This run uses the ASAP7 PDK with modified .lib files. The gates' delay, capacitance and power values were changed, so the results differ from those of the original ASAP7. The other PDK files (.lef, .gds, wire RC) are unchanged.

### src/rtl/state_pkg.sv
// Shared definitions for the state-table writer: field layout, table limits and FSM encoding.
package state_pkg;

   localparam int POS_WIDTH   = 4;
   localparam int ADDR_WIDTH  = 12;
   localparam int STATE_WIDTH = POS_WIDTH + ADDR_WIDTH + 1;

   localparam int END_BIT    = 0;
   localparam int PARENT_LSB = 1;
   localparam int PARENT_MSB = PARENT_LSB + ADDR_WIDTH - 1;
   localparam int POS_LSB    = PARENT_MSB + 1;
   localparam int POS_MSB    = POS_LSB + POS_WIDTH - 1;

   localparam logic [ADDR_WIDTH-1:0] NULL_ADDR   = '1;
   localparam logic [ADDR_WIDTH:0]   MAX_ENTRIES = (ADDR_WIDTH+1)'((1 << ADDR_WIDTH) - 1);
   localparam int                    FIFO_DEPTH  = 4;

   typedef enum logic [1:0] {
      ST_IDLE,
      ST_WRITE,
      ST_FULL,
      ST_CLEAR
   } wr_state_t;

   function automatic logic [STATE_WIDTH-1:0] pack_state(
      input logic [POS_WIDTH-1:0]  pos,
      input logic [ADDR_WIDTH-1:0] parent,
      input logic                  end_flag
   );
      return {pos, parent, end_flag};
   endfunction

endpackage

### src/rtl/state_req_fifo.sv
// Show-ahead synchronous request FIFO; head is valid whenever empty is low.
module state_req_fifo
   import state_pkg::*;
#(
   parameter int WIDTH = STATE_WIDTH,
   parameter int DEPTH = FIFO_DEPTH
) (
   input  logic                     clk,
   input  logic                     rst,
   input  logic                     flush,
   input  logic                     push,
   input  logic [WIDTH-1:0]         push_data,
   input  logic                     pop,
   output logic [WIDTH-1:0]         head,
   output logic                     full,
   output logic                     empty,
   output logic [$clog2(DEPTH):0]   level
);

   localparam int AW = $clog2(DEPTH);

   logic [WIDTH-1:0] mem [DEPTH];
   logic [AW-1:0]    wr_idx_reg;
   logic [AW-1:0]    rd_idx_reg;
   logic [AW:0]      count_reg;
   logic             do_push;
   logic             do_pop;

   assign full    = (count_reg == (AW+1)'(DEPTH));
   assign empty   = (count_reg == '0);
   assign level   = count_reg;
   assign do_push = push && !full;
   assign do_pop  = pop && !empty;
   assign head    = mem[rd_idx_reg];

   always_ff @(posedge clk) begin
      if (do_push) begin
         mem[wr_idx_reg] <= push_data;
      end
   end

   always_ff @(posedge clk) begin
      if (rst || flush) begin
         wr_idx_reg <= '0;
         rd_idx_reg <= '0;
         count_reg  <= '0;
      end else begin
         if (do_push) begin
            wr_idx_reg <= wr_idx_reg + 1'b1;
         end
         if (do_pop) begin
            rd_idx_reg <= rd_idx_reg + 1'b1;
         end
         case ({do_push, do_pop})
            2'b10:   count_reg <= count_reg + 1'b1;
            2'b01:   count_reg <= count_reg - 1'b1;
            default: count_reg <= count_reg;
         endcase
      end
   end

endmodule

### src/rtl/state_push_writer.sv
// Buffers push requests, packs them into state words and appends them to the state table,
// returning the address assigned to each entry and flagging overflow and bad parent links.
module state_push_writer
   import state_pkg::*;
(
   input  logic                   clk,
   input  logic                   rst,
   input  logic                   clear,
   input  logic                   in_valid,
   output logic                   in_ready,
   input  logic [POS_WIDTH-1:0]   in_pos,
   input  logic [ADDR_WIDTH-1:0]  in_parent_addr,
   input  logic                   in_end,
   output logic                   we,
   output logic [STATE_WIDTH-1:0] w_data,
   output logic                   out_addr_valid,
   output logic [ADDR_WIDTH-1:0]  out_addr,
   output logic [ADDR_WIDTH:0]    wr_count,
   output logic                   full,
   output logic                   overflow,
   output logic                   err_parent
);

   localparam int LVL_W = $clog2(FIFO_DEPTH) + 1;

   wr_state_t               state_reg, state_next;
   logic [ADDR_WIDTH-1:0]   wr_ptr_reg;
   logic [ADDR_WIDTH:0]     wr_count_reg;
   logic                    overflow_reg;
   logic                    err_parent_reg;

   logic                    fifo_full;
   logic                    fifo_empty;
   logic [STATE_WIDTH-1:0]  fifo_head;
   logic [LVL_W-1:0]        fifo_level;
   logic [ADDR_WIDTH-1:0]   head_parent;

   logic table_full;
   logic accept;
   logic do_write;
   logic last_write;
   logic bad_parent;

   assign table_full  = (wr_count_reg == MAX_ENTRIES);
   assign in_ready    = !rst && !fifo_full && !table_full && (state_reg != ST_CLEAR);
   assign accept      = in_valid && in_ready && !clear;
   // clear and rst both suppress the write so a flushed entry never reaches the table
   assign do_write    = !rst && !clear && (state_reg == ST_WRITE) && !fifo_empty && !table_full;
   assign last_write  = do_write && (wr_count_reg == MAX_ENTRIES - (ADDR_WIDTH+1)'(1));
   assign head_parent = fifo_head[PARENT_MSB:PARENT_LSB];
   assign bad_parent  = (head_parent != NULL_ADDR) && (head_parent >= wr_ptr_reg);

   state_req_fifo #(
      .WIDTH (STATE_WIDTH),
      .DEPTH (FIFO_DEPTH)
   ) u_fifo (
      .clk       (clk),
      .rst       (rst),
      .flush     (clear),
      .push      (accept),
      .push_data (pack_state(in_pos, in_parent_addr, in_end)),
      .pop       (do_write),
      .head      (fifo_head),
      .full      (fifo_full),
      .empty     (fifo_empty),
      .level     (fifo_level)
   );

   always_ff @(posedge clk) begin
      if (rst) begin
         state_reg <= ST_IDLE;
      end else begin
         state_reg <= state_next;
      end
   end

   always_comb begin
      state_next = state_reg;
      if (clear) begin
         state_next = ST_CLEAR;
      end else begin
         case (state_reg)
            ST_IDLE: begin
               if (accept) state_next = ST_WRITE;
            end
            ST_WRITE: begin
               if (last_write) begin
                  state_next = ST_FULL;
               end else if (do_write && !accept && fifo_level == LVL_W'(1)) begin
                  state_next = ST_IDLE;
               end
            end
            ST_FULL:  state_next = ST_FULL;
            ST_CLEAR: state_next = ST_IDLE;
            default:  state_next = ST_IDLE;
         endcase
      end
   end

   always_ff @(posedge clk) begin
      if (rst || clear) begin
         wr_ptr_reg     <= '0;
         wr_count_reg   <= '0;
         overflow_reg   <= 1'b0;
         err_parent_reg <= 1'b0;
      end else begin
         if (do_write) begin
            // pointer saturates at the reserved NULL slot rather than wrapping
            if (wr_ptr_reg != NULL_ADDR) begin
               wr_ptr_reg <= wr_ptr_reg + 1'b1;
            end
            wr_count_reg <= wr_count_reg + 1'b1;
            if (bad_parent) begin
               err_parent_reg <= 1'b1;
            end
         end
         if (in_valid && table_full) begin
            overflow_reg <= 1'b1;
         end
      end
   end

   assign we             = do_write;
   assign out_addr_valid = do_write;
   assign w_data         = do_write ? fifo_head : '0;
   assign out_addr       = wr_ptr_reg;
   assign wr_count       = wr_count_reg;
   assign full           = table_full;
   assign overflow       = overflow_reg;
   assign err_parent     = err_parent_reg;

endmodule

### config.mk
export PLATFORM = asap7
export DESIGN_NAME = state_push_writer
export DESIGN_NICKNAME = d
export VERILOG_FILES = /design/src/rtl/state_pkg.sv /design/src/rtl/state_req_fifo.sv /design/src/rtl/state_push_writer.sv
export SDC_FILE = /design/constraint.sdc
export NUM_CORES = 1
export LEC_CHECK = 0
export BC_NLDM_LIB_FILES = /design/modified/asap7sc7p5t_AO_RVT_FF_nldm_211120.lib /design/modified/asap7sc7p5t_INVBUF_RVT_FF_nldm_220122.lib /design/modified/asap7sc7p5t_OA_RVT_FF_nldm_211120.lib /design/modified/asap7sc7p5t_SIMPLE_RVT_FF_nldm_211120.lib /design/modified/asap7sc7p5t_SEQ_RVT_FF_nldm_220123.lib
export BUFFER_PORTS_ARGS = -buffer_cell BUFx2_ASAP7_75t_R
export CORE_ASPECT_RATIO = 2
export CORE_UTILIZATION = 50
export CORNER = BC
export CTS_CLUSTER_DIAMETER = 40
export DETAILED_ROUTE_END_ITERATION = 10
export GPL_TIMING_DRIVEN = 0
export HOLD_SLACK_MARGIN = 10.0
export MAX_ROUTING_LAYER = M5
export PLACE_DENSITY = 0.71
export SLEW_MARGIN = 20
export SYNTH_ARGS = -nofsm -noshare
export SYNTH_HDL_FRONTEND = slang
export SYNTH_SLANG_ARGS = --single-unit
### constraint.sdc
# times in ps, capacitances in fF
create_clock -name clk -period 420 [get_ports clk]
set_input_delay 84 -clock clk [delete_from_list [all_inputs] [get_ports clk]]
set_output_delay 84 -clock clk [all_outputs]
set_load 1 [all_outputs]
### asap7_excerpts/config.mk
# From asap7/config.mk (excerpt)
# A value set with ?= is a default, which the design's own settings replace.
export DONT_USE_CELLS          = *x1p*_ASAP7* *xp*_ASAP7*
export DONT_USE_CELLS          += SDF* ICG*
export PLACE_DENSITY ?= 0.60
export MIN_ROUTING_LAYER       ?= M2
export MIN_CLK_ROUTING_LAYER   ?= M4
export MAX_ROUTING_LAYER       ?= M7
### asap7_excerpts/tech.lef
# From asap7/lef/asap7_tech_1x_201209.lef (excerpt)
LAYER M2
  TYPE ROUTING ;
  DIRECTION HORIZONTAL ;
  WIDTH 0.018 ;
  PITCH 0.045 0.036 ;
END M2
LAYER M3
  TYPE ROUTING ;
  DIRECTION VERTICAL ;
  PITCH 0.036 ;
  WIDTH 0.018 ;
END M3
LAYER M4
  TYPE ROUTING ;
  DIRECTION HORIZONTAL ;
  PITCH 0.048 ;
  WIDTH 0.024 ;
END M4
LAYER M5
  TYPE ROUTING ;
  DIRECTION VERTICAL ;
  PITCH 0.048 ;
  WIDTH 0.024 ;
END M5
LAYER M6
  TYPE ROUTING ;
  DIRECTION HORIZONTAL ;
  PITCH 0.064 ;
  WIDTH 0.032 ;
END M6
LAYER M7
  TYPE ROUTING ;
  DIRECTION VERTICAL ;
  PITCH 0.064 ;
  WIDTH 0.032 ;
  TYPE ROUTING ;
  DIRECTION VERTICAL ;
END M7
# From asap7/lef/asap7sc7p5t_28_R_1x_220121a.lef (excerpt)
SITE asap7sc7p5t
  CLASS CORE ;
  SIZE 0.054 BY 0.270 ;
END asap7sc7p5t
### asap7_excerpts/setRC.tcl
# From asap7/setRC.tcl (excerpt)
# Resistance in kohm and capacitance in fF, per um of wire. Final timing uses extracted values instead.
set_layer_rc -layer M2 -resistance 4.62311E-02 -capacitance 1.84542E-01
set_layer_rc -layer M3 -resistance 3.63251E-02 -capacitance 1.53955E-01
set_layer_rc -layer M4 -resistance 2.03083E-02 -capacitance 1.89434E-01
set_layer_rc -layer M5 -resistance 1.93005E-02 -capacitance 1.71593E-01
set_layer_rc -layer M6 -resistance 1.18619E-02 -capacitance 1.76146E-01
set_layer_rc -layer M7 -resistance 1.25311E-02 -capacitance 1.47030E-01
set_wire_rc -signal -resistance 3.23151E-02 -capacitance 1.73323E-01
set_wire_rc -clock -resistance 5.13971E-02 -capacitance 1.44549E-01
### asap7_excerpts/modified/cells.lib
/* modified .lib: these are not the original PDK's values */
/* An excerpt, not the whole library; the values are the modified ones that the flow read. It holds,
   for a selection of cell families, the type with the most instances after synthesis of the first
   run. It also covers part of the worst setup path after layout of the first run. Some of that
   path's arcs have their delay table, with only the index points near the path's slews and loads.
   Of an arc's conditions, only those that set its delay on the path are kept. The other tables are
   samples, cut to their first index points. Units and nominal conditions, the same in each file,
   are given once. Everything else is left out. */
/* /design/modified/asap7sc7p5t_AO_RVT_FF_nldm_211120.lib (modified) */
library (asap7sc7p5t_AO_RVT_FF_nldm_211120) {
  delay_model : table_lookup;
  capacitive_load_unit (1,ff);
  leakage_power_unit : "1pW";
  time_unit : "1ps";
  voltage_unit : "1V";
  input_threshold_pct_fall : 50;
  input_threshold_pct_rise : 50;
  nom_voltage : 0.77;
  output_threshold_pct_fall : 50;
  output_threshold_pct_rise : 50;
  slew_lower_threshold_pct_fall : 10;
  slew_lower_threshold_pct_rise : 10;
  slew_upper_threshold_pct_fall : 90;
  slew_upper_threshold_pct_rise : 90;
  lu_table_template (delay_template_7x7_x1) {
    variable_1 : input_net_transition;
    variable_2 : total_output_net_capacitance;
  }
  power_lut_template (power_template_7x7_x1) {
    variable_1 : input_transition_time;
    variable_2 : total_output_net_capacitance;
  }
  cell (AO21x2_ASAP7_75t_R) {
    area : 0.10206;
    leakage_power () {
      value : 273.584;
    }
    pin (Y) {
      direction : output;
      function : "(A1 * A2) + (B)";
      timing () {
        related_pin : "A1";
        timing_sense : positive_unate;
        timing_type : combinational;
        cell_rise (delay_template_7x7_x1) {
          index_1 ("5, 10");
          index_2 ("1.44, 2.88, 5.76");
          values ( \
            "14.3816, 16.8114, 20.9978", \
            "15.271, 17.7004, 21.8813" \
          );
        }
      }
      internal_power () {
        related_pin : "B";
        when : "(!A1 * !A2)";
        rise_power (power_template_7x7_x1) {
          index_1 ("5, 10");
          index_2 ("1.44, 2.88");
          values ( \
            "0.331964, 0.348584", \
            "0.315146, 0.327922" \
          );
        }
      }
    }
    pin (A1) {
      direction : input;
      capacitance : 0.786936;
    }
    pin (A2) {
      direction : input;
      capacitance : 0.807159;
    }
    pin (B) {
      direction : input;
      capacitance : 0.80748;
    }
  }
}
/* /design/modified/asap7sc7p5t_INVBUF_RVT_FF_nldm_220122.lib (modified) */
library (asap7sc7p5t_INVBUF_RVT_FF_nldm_211120) {
  lu_table_template (delay_template_7x7_x1) {
    variable_1 : input_net_transition;
    variable_2 : total_output_net_capacitance;
  }
  cell (BUFx3_ASAP7_75t_R) {
    area : 0.08748;
    pin (Y) {
      direction : output;
      function : "A";
      timing () {
        related_pin : "A";
        timing_sense : positive_unate;
        timing_type : combinational;
        cell_fall (delay_template_7x7_x1) {
          index_1 ("10, 20, 40");
          index_2 ("2.88, 5.76, 11.52, 23.04");
          values ( \
            "14.6308, 17.2049, 21.7645, 30.3999", \
            "17.5572, 20.1362, 24.708, 33.3364", \
            "22.0338, 24.7272, 29.3889, 38.0583" \
          );
        }
      }
    }
    pin (A) {
      direction : input;
      capacitance : 0.700448;
    }
  }
  cell (BUFx6f_ASAP7_75t_R) {
    area : 0.1458;
    leakage_power () {
      value : 307.897;
    }
    pin (Y) {
      direction : output;
      function : "A";
    }
    pin (A) {
      direction : input;
      capacitance : 1.34649;
    }
  }
  cell (INVx1_ASAP7_75t_R) {
    area : 0.04374;
    leakage_power () {
      value : 43.0534;
    }
    pin (Y) {
      direction : output;
      function : "!A";
      timing () {
        related_pin : "A";
        timing_sense : negative_unate;
        timing_type : combinational;
        cell_fall (delay_template_7x7_x1) {
          index_1 ("20, 40");
          index_2 ("2.88, 5.76");
          values ( \
            "12.7794, 18.9118", \
            "16.6379, 24.2524" \
          );
        }
      }
    }
    pin (A) {
      direction : input;
      capacitance : 0.704227;
    }
  }
}
/* /design/modified/asap7sc7p5t_OA_RVT_FF_nldm_211120.lib (modified) */
library (asap7sc7p5t_OA_RVT_FF_nldm_211120) {
  lu_table_template (delay_template_7x7_x1) {
    variable_1 : input_net_transition;
    variable_2 : total_output_net_capacitance;
  }
  cell (OA211x2_ASAP7_75t_R) {
    area : 0.11664;
    leakage_power () {
      value : 179.088;
    }
    pin (Y) {
      direction : output;
      function : "(A1 * B * C) + (A2 * B * C)";
    }
    pin (A1) {
      direction : input;
      capacitance : 0.568224;
    }
    pin (A2) {
      direction : input;
      capacitance : 0.59894;
    }
    pin (B) {
      direction : input;
      capacitance : 0.458868;
    }
    pin (C) {
      direction : input;
      capacitance : 0.469624;
    }
  }
  cell (OA21x2_ASAP7_75t_R) {
    area : 0.10206;
    pin (Y) {
      direction : output;
      function : "(A1 * B) + (A2 * B)";
      timing () {
        related_pin : "B";
        timing_sense : positive_unate;
        timing_type : combinational;
        when : "(A1 * A2)";
        cell_fall (delay_template_7x7_x1) {
          index_1 ("20, 40");
          index_2 ("1.44, 2.88");
          values ( \
            "14.098, 15.8162", \
            "17.839, 19.6319" \
          );
        }
      }
    }
    pin (A1) {
      direction : input;
      capacitance : 0.649275;
    }
    pin (A2) {
      direction : input;
      capacitance : 0.680915;
    }
    pin (B) {
      direction : input;
      capacitance : 0.668137;
    }
  }
}
/* /design/modified/asap7sc7p5t_SIMPLE_RVT_FF_nldm_211120.lib (modified) */
library (asap7sc7p5t_SIMPLE_RVT_FF_nldm_250407) {
  lu_table_template (delay_template_7x7) {
    variable_1 : input_net_transition;
    variable_2 : total_output_net_capacitance;
  }
  power_lut_template (power_template_7x7) {
    variable_1 : input_transition_time;
    variable_2 : total_output_net_capacitance;
  }
  cell (AND2x2_ASAP7_75t_R) {
    area : 0.08748;
    cell_leakage_power : 103.27;
    leakage_power () {
      value : 103.27;
    }
    pin (Y) {
      direction : output;
      function : "(A * B)";
      timing () {
        related_pin : "A";
        timing_sense : positive_unate;
        timing_type : combinational;
        cell_rise (delay_template_7x7) {
          index_1 ("5, 10");
          index_2 ("1.44, 2.88");
          values ( \
            "12.754, 14.9379", \
            "13.6053, 15.7871" \
          );
        }
      }
    }
    pin (A) {
      direction : input;
      capacitance : 0.712564;
    }
    pin (B) {
      direction : input;
      capacitance : 0.727034;
    }
  }
  cell (MAJx2_ASAP7_75t_R) {
    area : 0.13122;
    cell_leakage_power : 211.813;
    leakage_power () {
      value : 211.813;
    }
    pin (Y) {
      direction : output;
      function : "(A * B) + (A * C) + (B * C)";
      timing () {
        related_pin : "A";
        timing_sense : positive_unate;
        timing_type : combinational;
        cell_rise (delay_template_7x7) {
          index_1 ("5, 10, 20");
          index_2 ("1.44, 2.88, 5.76");
          values ( \
            "16.9133, 19.53, 24.0064", \
            "18.3832, 20.9959, 25.4614", \
            "21.291, 23.8959, 28.351" \
          );
        }
      }
    }
    pin (A) {
      direction : input;
      capacitance : 0.646887;
    }
    pin (B) {
      direction : input;
      capacitance : 1.22569;
    }
    pin (C) {
      direction : input;
      capacitance : 1.05552;
    }
  }
  cell (NAND2x1_ASAP7_75t_R) {
    area : 0.08748;
    cell_leakage_power : 164.301;
    leakage_power () {
      value : 164.301;
    }
    pin (Y) {
      direction : output;
      function : "(!A) + (!B)";
    }
    pin (A) {
      direction : input;
      capacitance : 1.15451;
    }
    pin (B) {
      direction : input;
      capacitance : 1.15619;
    }
  }
  cell (NAND2x2_ASAP7_75t_R) {
    area : 0.1458;
    pin (Y) {
      direction : output;
      function : "(!A) + (!B)";
      timing () {
        related_pin : "B";
        timing_sense : negative_unate;
        timing_type : combinational;
        cell_rise (delay_template_7x7) {
          index_1 ("10, 20, 40, 80");
          index_2 ("5.76, 11.52, 23.04");
          values ( \
            "13.3489, 20.7459, 35.3229", \
            "16.5471, 23.9685, 38.584", \
            "21.8009, 30.4993, 45.1856", \
            "29.3295, 40.7603, 58.2826" \
          );
        }
      }
    }
    pin (A) {
      direction : input;
      capacitance : 2.24603;
    }
    pin (B) {
      direction : input;
      capacitance : 2.37728;
    }
  }
  cell (NOR2x1_ASAP7_75t_R) {
    area : 0.08748;
    cell_leakage_power : 70.6443;
    leakage_power () {
      value : 70.6443;
    }
    pin (Y) {
      direction : output;
      function : "(!A * !B)";
      timing () {
        related_pin : "A";
        timing_sense : negative_unate;
        timing_type : combinational;
        cell_rise (delay_template_7x7) {
          index_1 ("5, 10");
          index_2 ("0.72, 1.44");
          values ( \
            "5.56019, 7.10824", \
            "6.55892, 8.15638" \
          );
        }
      }
      internal_power () {
        related_pin : "B";
        rise_power (power_template_7x7) {
          index_1 ("5, 10");
          index_2 ("0.72, 1.44");
          values ( \
            "0.629399, 0.643945", \
            "0.613227, 0.62529" \
          );
        }
      }
    }
    pin (A) {
      direction : input;
      capacitance : 1.41627;
    }
    pin (B) {
      direction : input;
      capacitance : 1.43545;
    }
  }
  cell (OR3x1_ASAP7_75t_R) {
    area : 0.08748;
    cell_leakage_power : 81.5435;
    leakage_power () {
      value : 81.5435;
    }
    pin (Y) {
      direction : output;
      function : "(A) + (B) + (C)";
    }
    pin (A) {
      direction : input;
      capacitance : 0.634084;
    }
    pin (B) {
      direction : input;
      capacitance : 0.594791;
    }
    pin (C) {
      direction : input;
      capacitance : 0.62688;
    }
  }
  cell (OR4x1_ASAP7_75t_R) {
    area : 0.10206;
    pin (Y) {
      direction : output;
      function : "(A) + (B) + (C) + (D)";
      timing () {
        related_pin : "C";
        timing_sense : positive_unate;
        timing_type : combinational;
        cell_fall (delay_template_7x7) {
          index_1 ("20, 40");
          index_2 ("2.88, 5.76, 11.52");
          values ( \
            "34.542, 42.3085, 56.1469", \
            "37.6216, 45.4707, 59.3414" \
          );
        }
      }
    }
    pin (A) {
      direction : input;
      capacitance : 0.637222;
    }
    pin (B) {
      direction : input;
      capacitance : 0.595236;
    }
    pin (C) {
      direction : input;
      capacitance : 0.593964;
    }
    pin (D) {
      direction : input;
      capacitance : 0.61153;
    }
  }
  cell (OR4x2_ASAP7_75t_R) {
    area : 0.11664;
    pin (Y) {
      direction : output;
      function : "(A) + (B) + (C) + (D)";
      timing () {
        related_pin : "B";
        timing_sense : positive_unate;
        timing_type : combinational;
        cell_fall (delay_template_7x7) {
          index_1 ("20, 40");
          index_2 ("2.88, 5.76");
          values ( \
            "35.4892, 40.6292", \
            "39.8464, 44.9733" \
          );
        }
      }
    }
    pin (A) {
      direction : input;
      capacitance : 0.637244;
    }
    pin (B) {
      direction : input;
      capacitance : 0.595551;
    }
    pin (C) {
      direction : input;
      capacitance : 0.593333;
    }
    pin (D) {
      direction : input;
      capacitance : 0.610824;
    }
  }
  cell (XNOR2x2_ASAP7_75t_R) {
    area : 0.16038;
    cell_leakage_power : 316.448;
    leakage_power () {
      value : 316.448;
    }
    pin (Y) {
      direction : output;
      function : "(A * B) + (!A * !B)";
      timing () {
        related_pin : "A";
        timing_sense : non_unate;
        timing_type : combinational;
        cell_rise (delay_template_7x7) {
          index_1 ("5, 10");
          index_2 ("1.44, 2.88, 5.76");
          values ( \
            "13.2706, 14.7217, 17.327", \
            "14.01, 15.4646, 18.0673" \
          );
        }
      }
    }
    pin (A) {
      direction : input;
      capacitance : 1.51514;
    }
    pin (B) {
      direction : input;
      capacitance : 1.42008;
    }
  }
}
/* /design/modified/asap7sc7p5t_SEQ_RVT_FF_nldm_220123.lib (modified) */
library (asap7sc7p5t_SEQ_RVT_FF_nldm_220123) {
  lu_table_template (delay_template_7x7) {
    variable_1 : input_net_transition;
    variable_2 : total_output_net_capacitance;
  }
  power_lut_template (passive_power_template_7x1) {
    variable_1 : input_transition_time;
  }
  cell (DFFHQNx1_ASAP7_75t_R) {
    area : 0.2916;
    leakage_power () {
      value : 183.852;
    }
    pin (QN) {
      direction : output;
      function : "IQN";
      timing () {
        related_pin : "CLK";
        timing_sense : non_unate;
        timing_type : rising_edge;
        cell_fall (delay_template_7x7) {
          index_1 ("20, 40");
          index_2 ("1.44, 2.88, 5.76, 11.52");
          values ( \
            "28.0232, 32.0634, 38.2668, 48.622", \
            "30.768, 34.8074, 41.0105, 51.3585" \
          );
        }
      }
    }
    pin (CLK) {
      direction : input;
      capacitance : 0.495909;
      internal_power () {
        when : "(!D * !QN)";
        fall_power (passive_power_template_7x1) {
          index_1 ("5, 10");
          values ( \
            "0.656944, 0.651641" \
          );
        }
      }
    }
    pin (D) {
      direction : input;
      capacitance : 0.590282;
    }
    ff (IQN,IQNN) {
      clocked_on : "CLK";
      next_state : "!D";
    }
  }
}
# results with the modified .lib
After elaboration in Yosys (flattened, before gate mapping)
Memory sizes are Yosys's and may differ from the RTL's. A register that Yosys moved wholly into a read port is not among the register bits.
Cells that the tools add are included.
{ "word_totals": {"register_bits": 36, "mem_bits_rw": 68, "in_bits": 21, "out_inout_bits": 48, "word_cells": 70, "n_memories": 1} }
{ "op_classes": {"n_addsub": 6, "n_lt_le_gt_ge": 1, "eq_ne": 14, "n_mux": 11, "reduce_logical": 29} }
{ "memory_table": {"columns": ["memory", "depth", "width", "read_ports", "rd_ports_with_merged_regs", "wr", "line_no", "rtl"], "rows": [
  ["u_fifo.mem", 4, 17, 1, 1, 1, "state_req_fifo.sv:22", "logic [WIDTH-1:0] mem [DEPTH];"]
]} }
{ "ops": {"columns": ["operator", "n"], "rows": [
  ["$eq 13x12->1 const B", 2],
  ["$ne 12x12->1 const B", 2],
  ["$mux 17", 1],
  ["$logic_and 1x1->1", 16],
  ["$add 13x1->13 const B", 1],
  ["$add 12x1->12 const B", 1],
  ["$ge 12x12->1", 1],
  ["$mux 2", 6],
  ["$pmux 2 s4", 1],
  ["$eq 2x2->1 const B", 3],
  ["$logic_not 1->1", 6],
  ["$pmux 3 s2", 1],
  ["$reduce_and 2->1", 3],
  ["$add 2x1->2 const B", 2],
  ["$eq 2x1->1 const B", 2],
  ["$ne 4x3->1 const B", 1],
  ["$add 3x1->3 const B", 1],
  ["$eq 3x1->1 const B", 1],
  ["$eq 3x3->1 const B", 1],
  ["$logic_not 3->1", 1],
  ["$ne 3x3->1 const B", 1],
  ["$sub 3x1->3 const B", 1],
  ["$logic_not 2->1", 1],
  ["$mux 1", 2],
  ["other kinds (3)", 3]
]} }

Depth between registers and ports, before layout
Gate-level depths: netlist of the first run.
{ "logic_depth": {"depth_word": 14, "ltp_mapped": 10, "mapped_depth_nobuf": 7} }

Cells and area by module
A second synthesis of the first run with hierarchy kept.
{ "hier_totals": {"hier_cells": 655, "hier_area_um2": 80.788} }
{ "modules_own_cells": {"columns": ["module", "n_inst", "cells_each", "area_per_inst_um2", "seq_area_each_um2"], "rows": [
  ["state_req_fifo", 1, 425, 52.867, 22.453],
  ["state_push_writer", 1, 230, 27.921, 8.456]
]} }

Worst setup path after synthesis of the first run
OpenSTA, ideal clock, no wires.
{ "synth_timing": {"kind": "input-to-output", "from": "input port rst", "to": "output port we", "arrival_time_ps": 210.4, "required_ps": 336.0, "setup_slack_ps": 125.6, "path_stages": 7, "path_buffers": 3, "cell_sequence": "NOR2x1 AND4x1 NAND2x2 INVx1 BUFx3 BUFx3 BUFx2"} }
{ "synth_via": {"elab_chain_len": 5} }
{ "synth_rtl": {"columns": ["item", "line_no", "rtl"], "rows": [
  ["start, declared", "state_push_writer.sv:7", "input logic rst,"],
  ["$logic_not 1->1", "state_push_writer.sv:48", "assign do_write = !rst && !clear && (state_reg == ST_WRITE) && !fifo_empty && !table_full;"],
  ["$logic_and 1x1->1 (4 in series)", "state_push_writer.sv:48", null],
  ["end, declared", "state_push_writer.sv:14", "output logic we,"]
]} }
No other way between the ends.

Worst setup path in the final report of the first run
{ "layout_timing": {"from": "register wr_count_reg[2], in the netlist wr_count[2]", "to": "output port w_data[15]"} }
{ "layout_via": {"elab_chain_len": 4} }
{ "layout_rtl": {"columns": ["item", "line_no", "rtl"], "rows": [
  ["start, declared", "state_push_writer.sv:28", "logic [ADDR_WIDTH:0] wr_count_reg;"],
  ["start signal, assigned", "state_push_writer.sv:112", "wr_count_reg <= wr_count_reg + 1'b1;"],
  ["$eq 13x12->1", "state_push_writer.sv:44", "assign table_full = (wr_count_reg == MAX_ENTRIES);"],
  ["$logic_not 1->1", "state_push_writer.sv:48", null],
  ["$logic_and 1x1->1", "state_push_writer.sv:48", null],
  ["$mux 17", "state_push_writer.sv:125", "assign w_data = do_write ? fifo_head : '0;"],
  ["end, declared", "state_push_writer.sv:15", "output logic [STATE_WIDTH-1:0] w_data,"]
]} }
No other way between the ends.

The excerpt's cells in the synthesized netlist of the first run
{ "synth_cells_by_type": {"columns": ["cell_type", "n", "area_um2"], "rows": [
  ["DFFHQNx1", 106, 30.910],
  ["NOR2x1", 80, 6.998],
  ["INVx1", 75, 3.280],
  ["AO21x2", 55, 5.613],
  ["NAND2x1", 45, 3.937],
  ["OA211x2", 31, 3.616],
  ["AND2x2", 24, 2.100],
  ["OA21x2", 21, 2.143],
  ["BUFx6f", 14, 2.041],
  ["OR3x1", 14, 1.225],
  ["XNOR2x2", 13, 2.085],
  ["OR4x1", 12, 1.225],
  ["BUFx3", 4, 0.350],
  ["NAND2x2", 3, 0.437],
  ["MAJx2", 3, 0.394],
  ["OR4x2", 1, 0.117],
  ["other types (25)", 109, 11.985],
  ["total", 610, 78.455]
]} }

Slew, load and delay along the final worst setup path of the first run
Extracted parasitics: loads include the wires, and delays are computed at the effective capacitance, not at the whole load.
{ "layout_path_start": {"kind": "reg-to-output", "launch_clk_at_ps": 46.5} }
{ "layout_arcs": {"columns": ["cell_type", "pins", "edges", "input_wire_delay_ps", "in_slew_ps", "fanout", "load_cap_fF", "arc_delay_ps"], "rows": [
  ["DFFHQNx1", "CLK -> QN", "rise -> fall", 0.0, 21.3, 5, 4.13, 34.7],
  ["OR4x1", "C -> Y", "fall -> fall", 0.4, 22.6, 5, 4.31, 38.6],
  ["OR4x2", "B -> Y", "fall -> fall", 0.5, 28.5, 4, 5.27, 41.4],
  ["NAND2x2", "B -> Y", "fall -> rise", 0.3, 22.5, 7, 6.89, 18.0],
  ["INVx1", "A -> Y", "rise -> fall", 0.4, 26.6, 5, 5.59, 20.0],
  ["BUFx3", "A -> Y", "fall -> fall", 0.4, 29.7, 10, 9.87, 25.2],
  ["BUFx3", "A -> Y", "fall -> fall", 0.4, 20.2, 11, 12.12, 23.6],
  ["OA21x2", "B -> Y", "fall -> fall", 4.0, 26.8, 1, 1.31, 15.2],
  ["BUFx2", "A -> Y", "fall -> fall", 0.2, 6.4, 1, 1.17, 12.7]
]} }
{ "layout_path_end": {"arrival_time_ps": 282.7, "required_ps": 336.0, "setup_slack_ps": 53.3} }

# results with the modified .lib
==> out/results.ini, run 1 <==
[status]
status=finished clean

[cells_and_area]
final_cell_mix=DFFHQNx1, BUFx2, NOR2x1
diodes=0
final_nets=710
drive_above_1_share_pct=42.1
fin_cells=824
largest_register_ff_count=68
multi_input_area_um2=39.9
seq_area_um2=30.9
area_growth_pct=13.4
layout_commonest_cell=DFFHQNx1
fillCellCount=851

[timing]
layout_min_cycle_time_ps=367
max_freq_mhz=2730
tightest_slew_ps=48.9
finalHoldViolCount=0
setup_viol=0
rsz0062_at_grt=false
skew_ps=4.57
drv_slew=0
whs_ps=34.0
final.setup.tns_ps=0
timing.slew.headroom_pct=84.7
period_share_pct=87.3

[clock_network]
cts_tree=done
cts_resized=0
cts_setup_buffers=0
htreeDepth=3
clkLatencyLatePin_ps=49
clkTransAtPathRegs_ps=22
cts_hold_buffers=0
cts_root_buf=BUFx4
clkSinkCount=106
clk_path_buf_depth=2
cts-buffers-inserted=9

[detailed_routing]
vias=5315
dr.pass1.iters=4
ant_nets=0
wl_m3_um=950
finalWirelength_um=1670
routedLengthm2_um=576
routedWlPerCell_um=2.02
routed_via_density=6.45
drc_errors=0
drt_iter0_markers=114
wl_m4_um=74

[worst_hold_path]
min-delay-start=out_addr[11]$_SDFFE_PP0P_
min_path_type=reg2reg
min_path_cells=1

[floorplan]
start_util_pct=50.8
ios=69
die_w_um=10.9
die_h_um=19.7
die_area_um2=214
rows=65
coreArea_um2=154

[placed_design]
finalWeightedCongestion=0.608
io_buffers=68
dp_hpwl_um=1300
dp.cells=808

[critical_path]
end_kind=output port
reg2reg_depth=9
crit_required_ps=336
critical_path_arrival_ps=283
worstSetupStartpointType=flip-flop
critPathKind=reg2out
cp_max_fo=11
crit_start=wr_count[2]$_SDFFE_PP0P_
r2r-start=wr_count[2]$_SDFFE_PP0P_

[logic_synthesis]
yosys_warnings=1
synth-seq-cells=106
synthFlopType=DFFHQNx1
ys_types=41
ys_seq_area_share_pct=39.4
syn_avg_cell_area_um2=0.129
synthArstFlopShare_pct=0
netlist_instances=610
syn-num-nets=631
syn_area_um2=78.5

[grt]
grt_max_degree=19
grt_pass1_wl_um=2620
grt_overflow_total=0
track_usage_pct=12.6
grt_pass1_vias=5348

[pwr]
p_per_area_nw_per_um2=8860
total_leakage_power_uw=0.0900
vdd_drop_max_mv=2.63

[job]
maxCapViolCount=0

cell usage after synthesis (3+ instances only):
cell type	instances	share of area (%)
AND2x2	24	2.7
AND3x1	19	2.1
AND4x1	4	0.52
AO21x1	26	2.9
AO21x2	55	7.2
AOI21x1	3	0.45
BUFx12f	4	1.3
BUFx2	13	1.2
BUFx3	4	0.45
BUFx6f	14	2.6
DFFHQNx1	106	39
INVx1	75	4.2
MAJx2	3	0.50
NAND2x1	45	5.0
NAND2x2	3	0.56
NOR2x1	80	8.9
OA211x2	31	4.6
OA21x2	21	2.7
OAI21x1	4	0.59
OR2x2	11	1.2
OR3x1	14	1.6
OR4x1	12	1.6
XNOR2x2	13	2.7
final cells by class:
cell class	count	share of cell area, %
repair buffers	68	5.57
flip-flops and latches	106	34.7
plain buffers	35	4.93
clock buffers	10	1.39
inverters	75	3.69
well taps	130	4.26
multi-input cells	394	44.8
clock inverters	6	0.590
cell families after synthesis:
kind of cell / share of synthesized area [%]
buf+inv: 9.78
fa+ha+maj: 0.502
simple gates: 26.0
compound gates: 21.7
flops: 39.4
xor+xnor: 2.66
path summary, 6_finish.rpt:
| kind | to | slack [ps] |
|---|---|---|
| worst max-delay path | w_data[15] | 53 |
| worst min-delay path | out_addr[10]$_SDFFE_PP0P_ | 34 |
| worst max register to register | u_fifo.mem[3][12]$_DFFE_PP_ | 186 |
| worst min register to register | out_addr[10]$_SDFFE_PP0P_ | 34 |
worst max-delay path, stage by stage, from the launching register on:
cell,delay [ps]
DFFHQNx1,35
OR4x1,39
OR4x2,41
NAND2x2,18
INVx1,20
BUFx3,25
BUFx3,24
OA21x2,15
BUFx2,13
metal layers:
metal / vias up / part of all wire, % / GRT usage (%)
M2: 2873 / 35 / 17.5
M6: 0 / 0 / -
M3: 218 / 57 / 23.7
M1: 2174 / - / -
M7: - / 0 / -
M4: 50 / 4.4 / 1.77
M5: 0 / 3.8 / 3.36
where the power goes:
| group | internal [µW] | switching [µW] |
|---|---|---|
| Combinational | 106 | 66.7 |
| Clock | 80.5 | 134 |
| Sequential | 376 | 25.4 |
per-stage QoR:
step / area [µm²] / util, % / worst slack (ps) / power [µW]
floorplan: 78.5 / - / 126 / 567
global placement: 87.2 / 56.5 / 69.2 / 585
detailed placement: 87.2 / 56.5 / 68.8 / 588
CTS: 89.0 / 57.6 / 51.4 / 790
global route: 89.0 / 57.6 / 42.7 / 808
finish: 89.0 / 57.6 / 53.3 / 788
No activity file was read; power rests on OpenSTA's default activity.
==> inputs of run 2 (changes only) <==
--- a/config.mk
+++ b/config.mk
@@ -7,7 +7,7 @@
 export LEC_CHECK = 0
 export BC_NLDM_LIB_FILES = /design/modified/asap7sc7p5t_AO_RVT_FF_nldm_211120.lib /design/modified/asap7sc7p5t_INVBUF_RVT_FF_nldm_220122.lib /design/modified/asap7sc7p5t_OA_RVT_FF_nldm_211120.lib /design/modified/asap7sc7p5t_SIMPLE_RVT_FF_nldm_211120.lib /design/modified/asap7sc7p5t_SEQ_RVT_FF_nldm_220123.lib
 export BUFFER_PORTS_ARGS = -buffer_cell BUFx2_ASAP7_75t_R
-export CORE_ASPECT_RATIO = 2
+export CORE_ASPECT_RATIO = 1.5
 export CORE_UTILIZATION = 50
 export CORNER = BC
 export CTS_CLUSTER_DIAMETER = 40
# results with the modified .lib
==> run 2 against run 1 <==
  * Via count up 0.77%
  * Combinational power about the same
  * Clock-buffer cell count increased by 1
  * Utilization is essentially flat
==> out/results.ini, run 2 (synthesized netlist as in run 1, its figures left out) <==
[placed_design]
finalWeightedCongestion=0.555  ; -8.7%
placed_area_um2=86.7  ; -0.60%
io_buffers=68  ; unchanged
dp_hpwl_um=1220  ; -6.0%

[status]
status=finished clean

[grt]
grt_pass1_wl_um=2490  ; -4.9%
grt_max_degree=18  ; -1
use_m2_pct=18.2  ; +0.66 points
grt.m3_usage_pct=21.5  ; -2.2 points
grt_pass1_vias=5193  ; -2.9%
gr-max-usage-layer=M3
use_m4_pct=1.69  ; -0.075 points
grt_overflow_total=0  ; unchanged
track_usage_pct=12.0  ; -0.65 points

[clock_network]
cts_root_buf=BUFx4
cts-buffers-inserted=9  ; unchanged
clkTransAtPathRegs_ps=22  ; about the same
htreeDepth=3  ; unchanged
clk_path_buf_depth=2  ; unchanged
cts_setup_buffers=0  ; unchanged
cts_hold_buffers=0  ; unchanged
clkSinkCount=106  ; unchanged
cts_resized=0  ; unchanged
clkLatencyLatePin_ps=47  ; about the same
cts_tree=done

[detailed_routing]
dr.pass1.iters=4  ; unchanged
vias=5356  ; +0.77%
drc_errors=0  ; unchanged
ant_nets=0  ; unchanged
finalWirelength_um=1600  ; -4.0%
routedWlPerCell_um=1.98  ; -1.9%
routed_via_density=6.65  ; +3.0%
drt_iter0_markers=57  ; -50%

[floorplan]
ios=69  ; unchanged
die_w_um=12.2  ; +13%
coreArea_um2=153  ; -0.63%
rows=56  ; -14%
die_area_um2=212  ; -0.94%
die_h_um=17.3  ; -12%
start_util_pct=51.1  ; +0.32 points

[critical_path]
critical_path_arrival_ps=280  ; -2 ps
cp_num_cells=8  ; unchanged
crit_slowest_cell=OR4x2
crit_required_ps=336  ; about the same
reg2reg_depth=9  ; unchanged
crit_start=wr_count[2]$_SDFFE_PP0P_
cp_max_fo=11  ; unchanged
cp_top_family=buffers and inverters
critPathKind=reg2out
worstSetupStartpointType=flip-flop
end_kind=output port
r2r-start=wr_count[2]$_SDFFE_PP0P_
crit_chain=OR4x1 > OR4x2 > NAND2x2 > INVx1 > BUFx3 > BUFx3 > BUFx2 > BUFx2
crit_buf_inv=5  ; +1
max_stage_delay_ps=41  ; about the same

[cells_and_area]
fillCellCount=870  ; +2.2%
area_growth_pct=12.6
final_cell_mix=DFFHQNx1, BUFx2, NOR2x1
stdcell_area_um2=88.4  ; -0.67%
multi_input_area_um2=39.9  ; unchanged
drive_above_1_share_pct=42.1  ; unchanged
final_nets=710  ; unchanged
diodes=0  ; unchanged
seq_area_um2=30.9  ; unchanged
layout_commonest_cell=DFFHQNx1
largest_register_ff_count=68  ; unchanged

[timing]
setup_viol=0  ; unchanged
finalHoldViolCount=0  ; unchanged
final.setup.tns_ps=0  ; unchanged
drv_slew=0  ; unchanged
tightest_slew_ps=45.2  ; -3.68 ps
skew_ps=3.68  ; -0.895 ps
max_freq_mhz=2740  ; +0.60%
timing.slew.headroom_pct=85.9  ; +1.2 points
layout_min_cycle_time_ps=364  ; -2.18 ps
period_share_pct=86.8  ; -0.52 points
rsz0062_at_grt=false
whs_ps=33.0  ; -1.02 ps

[pwr]
power_uw=781  ; -0.89%
total_leakage_power_uw=0.0899  ; -0.15%
vdd_drop_max_mv=2.57  ; -2.5%
p_per_area_nw_per_um2=8840  ; -0.21%

[worst_hold_path]
min_path_cells=1  ; unchanged
min_path_type=reg2reg
min-delay-start=out_addr[11]$_SDFFE_PP0P_

[job]
maxCapViolCount=0  ; unchanged

[run 2: worst reg2reg max path, delay by kind of cell (launching register included)]
kind            cells  stage delay, ps
compound gates      1              12
simple gates        6             145
flops               1              35
buf+inv             2              35
[run 2: final timing paths]
path | slack (ps) | endpoint
setup reg to reg | 188 | u_fifo.mem[3][7]$_DFFE_PP_
setup / recovery | 56 | we
hold / removal | 33 | out_addr[10]$_SDFFE_PP0P_
hold reg to reg | 33 | out_addr[10]$_SDFFE_PP0P_
[run 2: final cells by class]
type / instances / share of cell area [%]
inverter: 75 / 3.71
clock buffer: 11 / 1.44
tap: 112 / 3.70
clock inverter: 5 / 0.478
multi-input combinational: 394 / 45.1
sequential: 106 / 35.0
buffer: 35 / 4.97
timing repair buffer: 68 / 5.61
[run 2: metal layers]
layer	up-vias	routed length, µm
M1	2174	-
M2	2892	574
M4	49	96
M3	241	881
M7	-	0
M5	0	46
M6	0	0
[run 2: where the power goes]
group | switching (µW) | internal, µW
Clock | 130 | 77.7
Sequential | 25.3 | 376
Combinational | 66.2 | 106
[run 2: through the flow]
| stage | worst slack (ps) | util, % | std cells |
|---|---|---|---|
| after floorplan | 126 | - | 610 |
| after global placement | 73.4 | 56.5 | 790 |
| after detailed placement | 72.1 | 56.5 | 790 |
| after CTS | 55.9 | 57.6 | 806 |
| after global routing | 48.7 | 57.6 | 806 |
| final | 55.5 | 57.6 | 806 |
==> inputs of run 3 (changes only) <==
--- a/config.mk
+++ b/config.mk
@@ -8,6 +8,7 @@
 export BC_NLDM_LIB_FILES = /design/modified/asap7sc7p5t_AO_RVT_FF_nldm_211120.lib /design/modified/asap7sc7p5t_INVBUF_RVT_FF_nldm_220122.lib /design/modified/asap7sc7p5t_OA_RVT_FF_nldm_211120.lib /design/modified/asap7sc7p5t_SIMPLE_RVT_FF_nldm_211120.lib /design/modified/asap7sc7p5t_SEQ_RVT_FF_nldm_220123.lib
 export BUFFER_PORTS_ARGS = -buffer_cell BUFx2_ASAP7_75t_R
 export CORE_ASPECT_RATIO = 1.5
+export CORE_MARGIN = 1.5
 export CORE_UTILIZATION = 50
 export CORNER = BC
 export CTS_CLUSTER_DIAMETER = 40
==> constraint.sdc (replaced) <==
# times in ps, capacitances in fF
create_clock -name clk -period 420 [get_ports clk]
set_input_delay 84 -clock clk [delete_from_list [all_inputs] [get_ports clk]]
set_output_delay 84 -clock clk [all_outputs]
set_load 0.5 [all_outputs]
# results with the modified .lib
==> run 3 against run 2 <==
  * Sequential share of layout area fell by 0.26 points
  * Wire length rose by 4.9%
  * Global-route usage fell by 1.2 points
  * Flip-flop and latch count did not move
  * Via count barely moved
  * Final cell count did not move
  * Power rose by 3.3%
  * Largest cell class unchanged
  * Highest routed layer unchanged
==> out/results.ini, run 3 (synthesized netlist as in run 1, its figures left out) <==
[critical_path]
reg2reg_depth=9  ; unchanged
worstSetupStartpointType=flip-flop
crit_slowest_cell=OR4x2
critical_path.most_common_cell=BUFx3
critPathKind=reg2out
crit_required_ps=336  ; about the same
critical_path_arrival_ps=279  ; -2 ps
max_stage_delay_ps=41  ; about the same
crit_chain=OR4x1 > OR4x2 > NAND2x2 > INVx1 > BUFx3 > BUFx3 > AND2x2 > BUFx2
cp_max_fo=11  ; unchanged
end_kind=output port

[clock_network]
cts-buffers-inserted=9  ; unchanged
clkLatencyLatePin_ps=48  ; about the same
cts_tree=done
cts_resized=0  ; unchanged
cts_setup_buffers=0  ; unchanged
clkTransAtPathRegs_ps=22  ; about the same
clk_path_buf_depth=2  ; unchanged
htreeDepth=3  ; unchanged
clkSinkCount=106  ; unchanged
cts_root_buf=BUFx4
cts_hold_buffers=0  ; unchanged

[timing]
drv_slew=0  ; unchanged
setup_viol=0  ; unchanged
period_share_pct=86.4  ; -0.37 points
final.setup.tns_ps=0  ; unchanged
layout_min_cycle_time_ps=363  ; -1.57 ps
timing.slew.headroom_pct=85.7  ; -0.20 points
finalHoldViolCount=0  ; unchanged
tightest_slew_ps=45.8  ; +0.642 ps
rsz0062_at_grt=false
max_freq_mhz=2760  ; +0.43%
skew_ps=3.97  ; +0.298 ps

[cells_and_area]
final_nets=710  ; unchanged
diodes=0  ; unchanged
largest_register_ff_count=68  ; unchanged
final_cell_mix=DFFHQNx1, BUFx2, NOR2x1
area_growth_pct=13.5
layout_commonest_cell=DFFHQNx1
drive_above_1_share_pct=42.1  ; unchanged

[pwr]
power_uw=807  ; +3.3%
p_per_area_nw_per_um2=9070  ; +2.6%
total_leakage_power_uw=0.0903  ; +0.46%
vdd_drop_max_mv=3.27  ; +27%

[detailed_routing]
ant_nets=0  ; unchanged
wl_m4_um=93  ; -3.1%
drt_iter0_markers=67  ; +18%
routed_via_density=6.64  ; about the same
wl_m3_um=920  ; +4.4%
drc_errors=0  ; unchanged
routedWlPerCell_um=2.08  ; +4.9%
vias=5353  ; -0.056%
finalWirelength_um=1680  ; +4.9%
routedLengthm2_um=612  ; +6.6%
dr.pass1.iters=4  ; unchanged

[grt]
grt_pass1_wl_um=2610  ; +4.7%
grt_max_degree=20  ; +2
grt_pass1_vias=5239  ; +0.89%
grt_overflow_total=0  ; unchanged
track_usage_pct=10.8  ; -1.2 points

[status]
status=finished clean

[worst_hold_path]
min_path_type=reg2reg
min_path_cells=1  ; unchanged

[placed_design]
dp_hpwl_um=1290  ; +5.7%
finalWeightedCongestion=0.567  ; +2.2%
io_buffers=68  ; unchanged

[job]
maxCapViolCount=0  ; unchanged

[floorplan]
start_util_pct=50.8  ; -0.27 points
coreArea_um2=154  ; +0.53%
die_w_um=13.2  ; +8.2%
rows=56  ; unchanged
die_area_um2=243  ; +14%
ios=69  ; unchanged
die_h_um=18.3  ; +5.8%

==> run 3: cell count changes in the layout (fill, tap and decap cells not counted) <==
cell / change
INVx3: -2
BUFx16f: +1
BUFx8: -1
CKINVDCx6p67: +1
CKINVDCx8: +1
==> run 3: per-stage QoR <==
stage                     setup WS (ps)  util, %  instances  hold WS [ps]  area, µm²
after floorplan                     127        -        610          31.4       78.5
after global placement             72.0     56.2        790          33.7       86.7
after detailed placement           72.6     56.2        790          33.6       86.7
after CTS                          55.0     57.7        806          33.1       89.0
after global routing               46.8     57.7        806          33.9       89.0
final                              57.1     57.7        806          33.3       89.0
==> run 3: worst paths after layout <==
path                                  start                     endpoint  slack (ps)
setup / recovery   wr_count[2]$_SDFFE_PP0P_                   w_data[12]          57
hold / removal    wr_count[12]$_SDFFE_PP0P_    wr_count[11]$_SDFFE_PP0P_          33
setup reg to reg   wr_count[2]$_SDFFE_PP0P_  u_fifo.mem[3][14]$_DFFE_PP_         188
hold reg to reg   wr_count[12]$_SDFFE_PP0P_    wr_count[11]$_SDFFE_PP0P_          33
==> run 3: power by group <==
part	internal, µW	switching [µW]
registers	376	25.3
logic	106	65.7
clock network	93.2	141
==> run 3: area by class of cell <==
cell class	instances	area, µm²
fill	830	65.3
multi-input combinational	394	39.9
sequential	106	30.9
timing repair buffer	68	4.96
buffer	35	4.39
inverter	75	3.28
tap	112	3.27
clock buffer	11	1.41
clock inverter	5	0.948
==> run 3: per-layer routing <==
metal	track usage [%]	share of wire, %	vias up
M7	-	0	-
M6	-	0	0
M5	2.52	3.0	0
M4	1.66	5.5	39
M3	19.0	55	214
M2	16.6	36	2926
M1	-	-	2174
==> run 3: critical path, delay by kind of cell, from the launching register on <==
family	cells	cell delay, ps
buffers and inverters	4	78
flip-flops	1	35
AND/OR/NAND/NOR	4	113
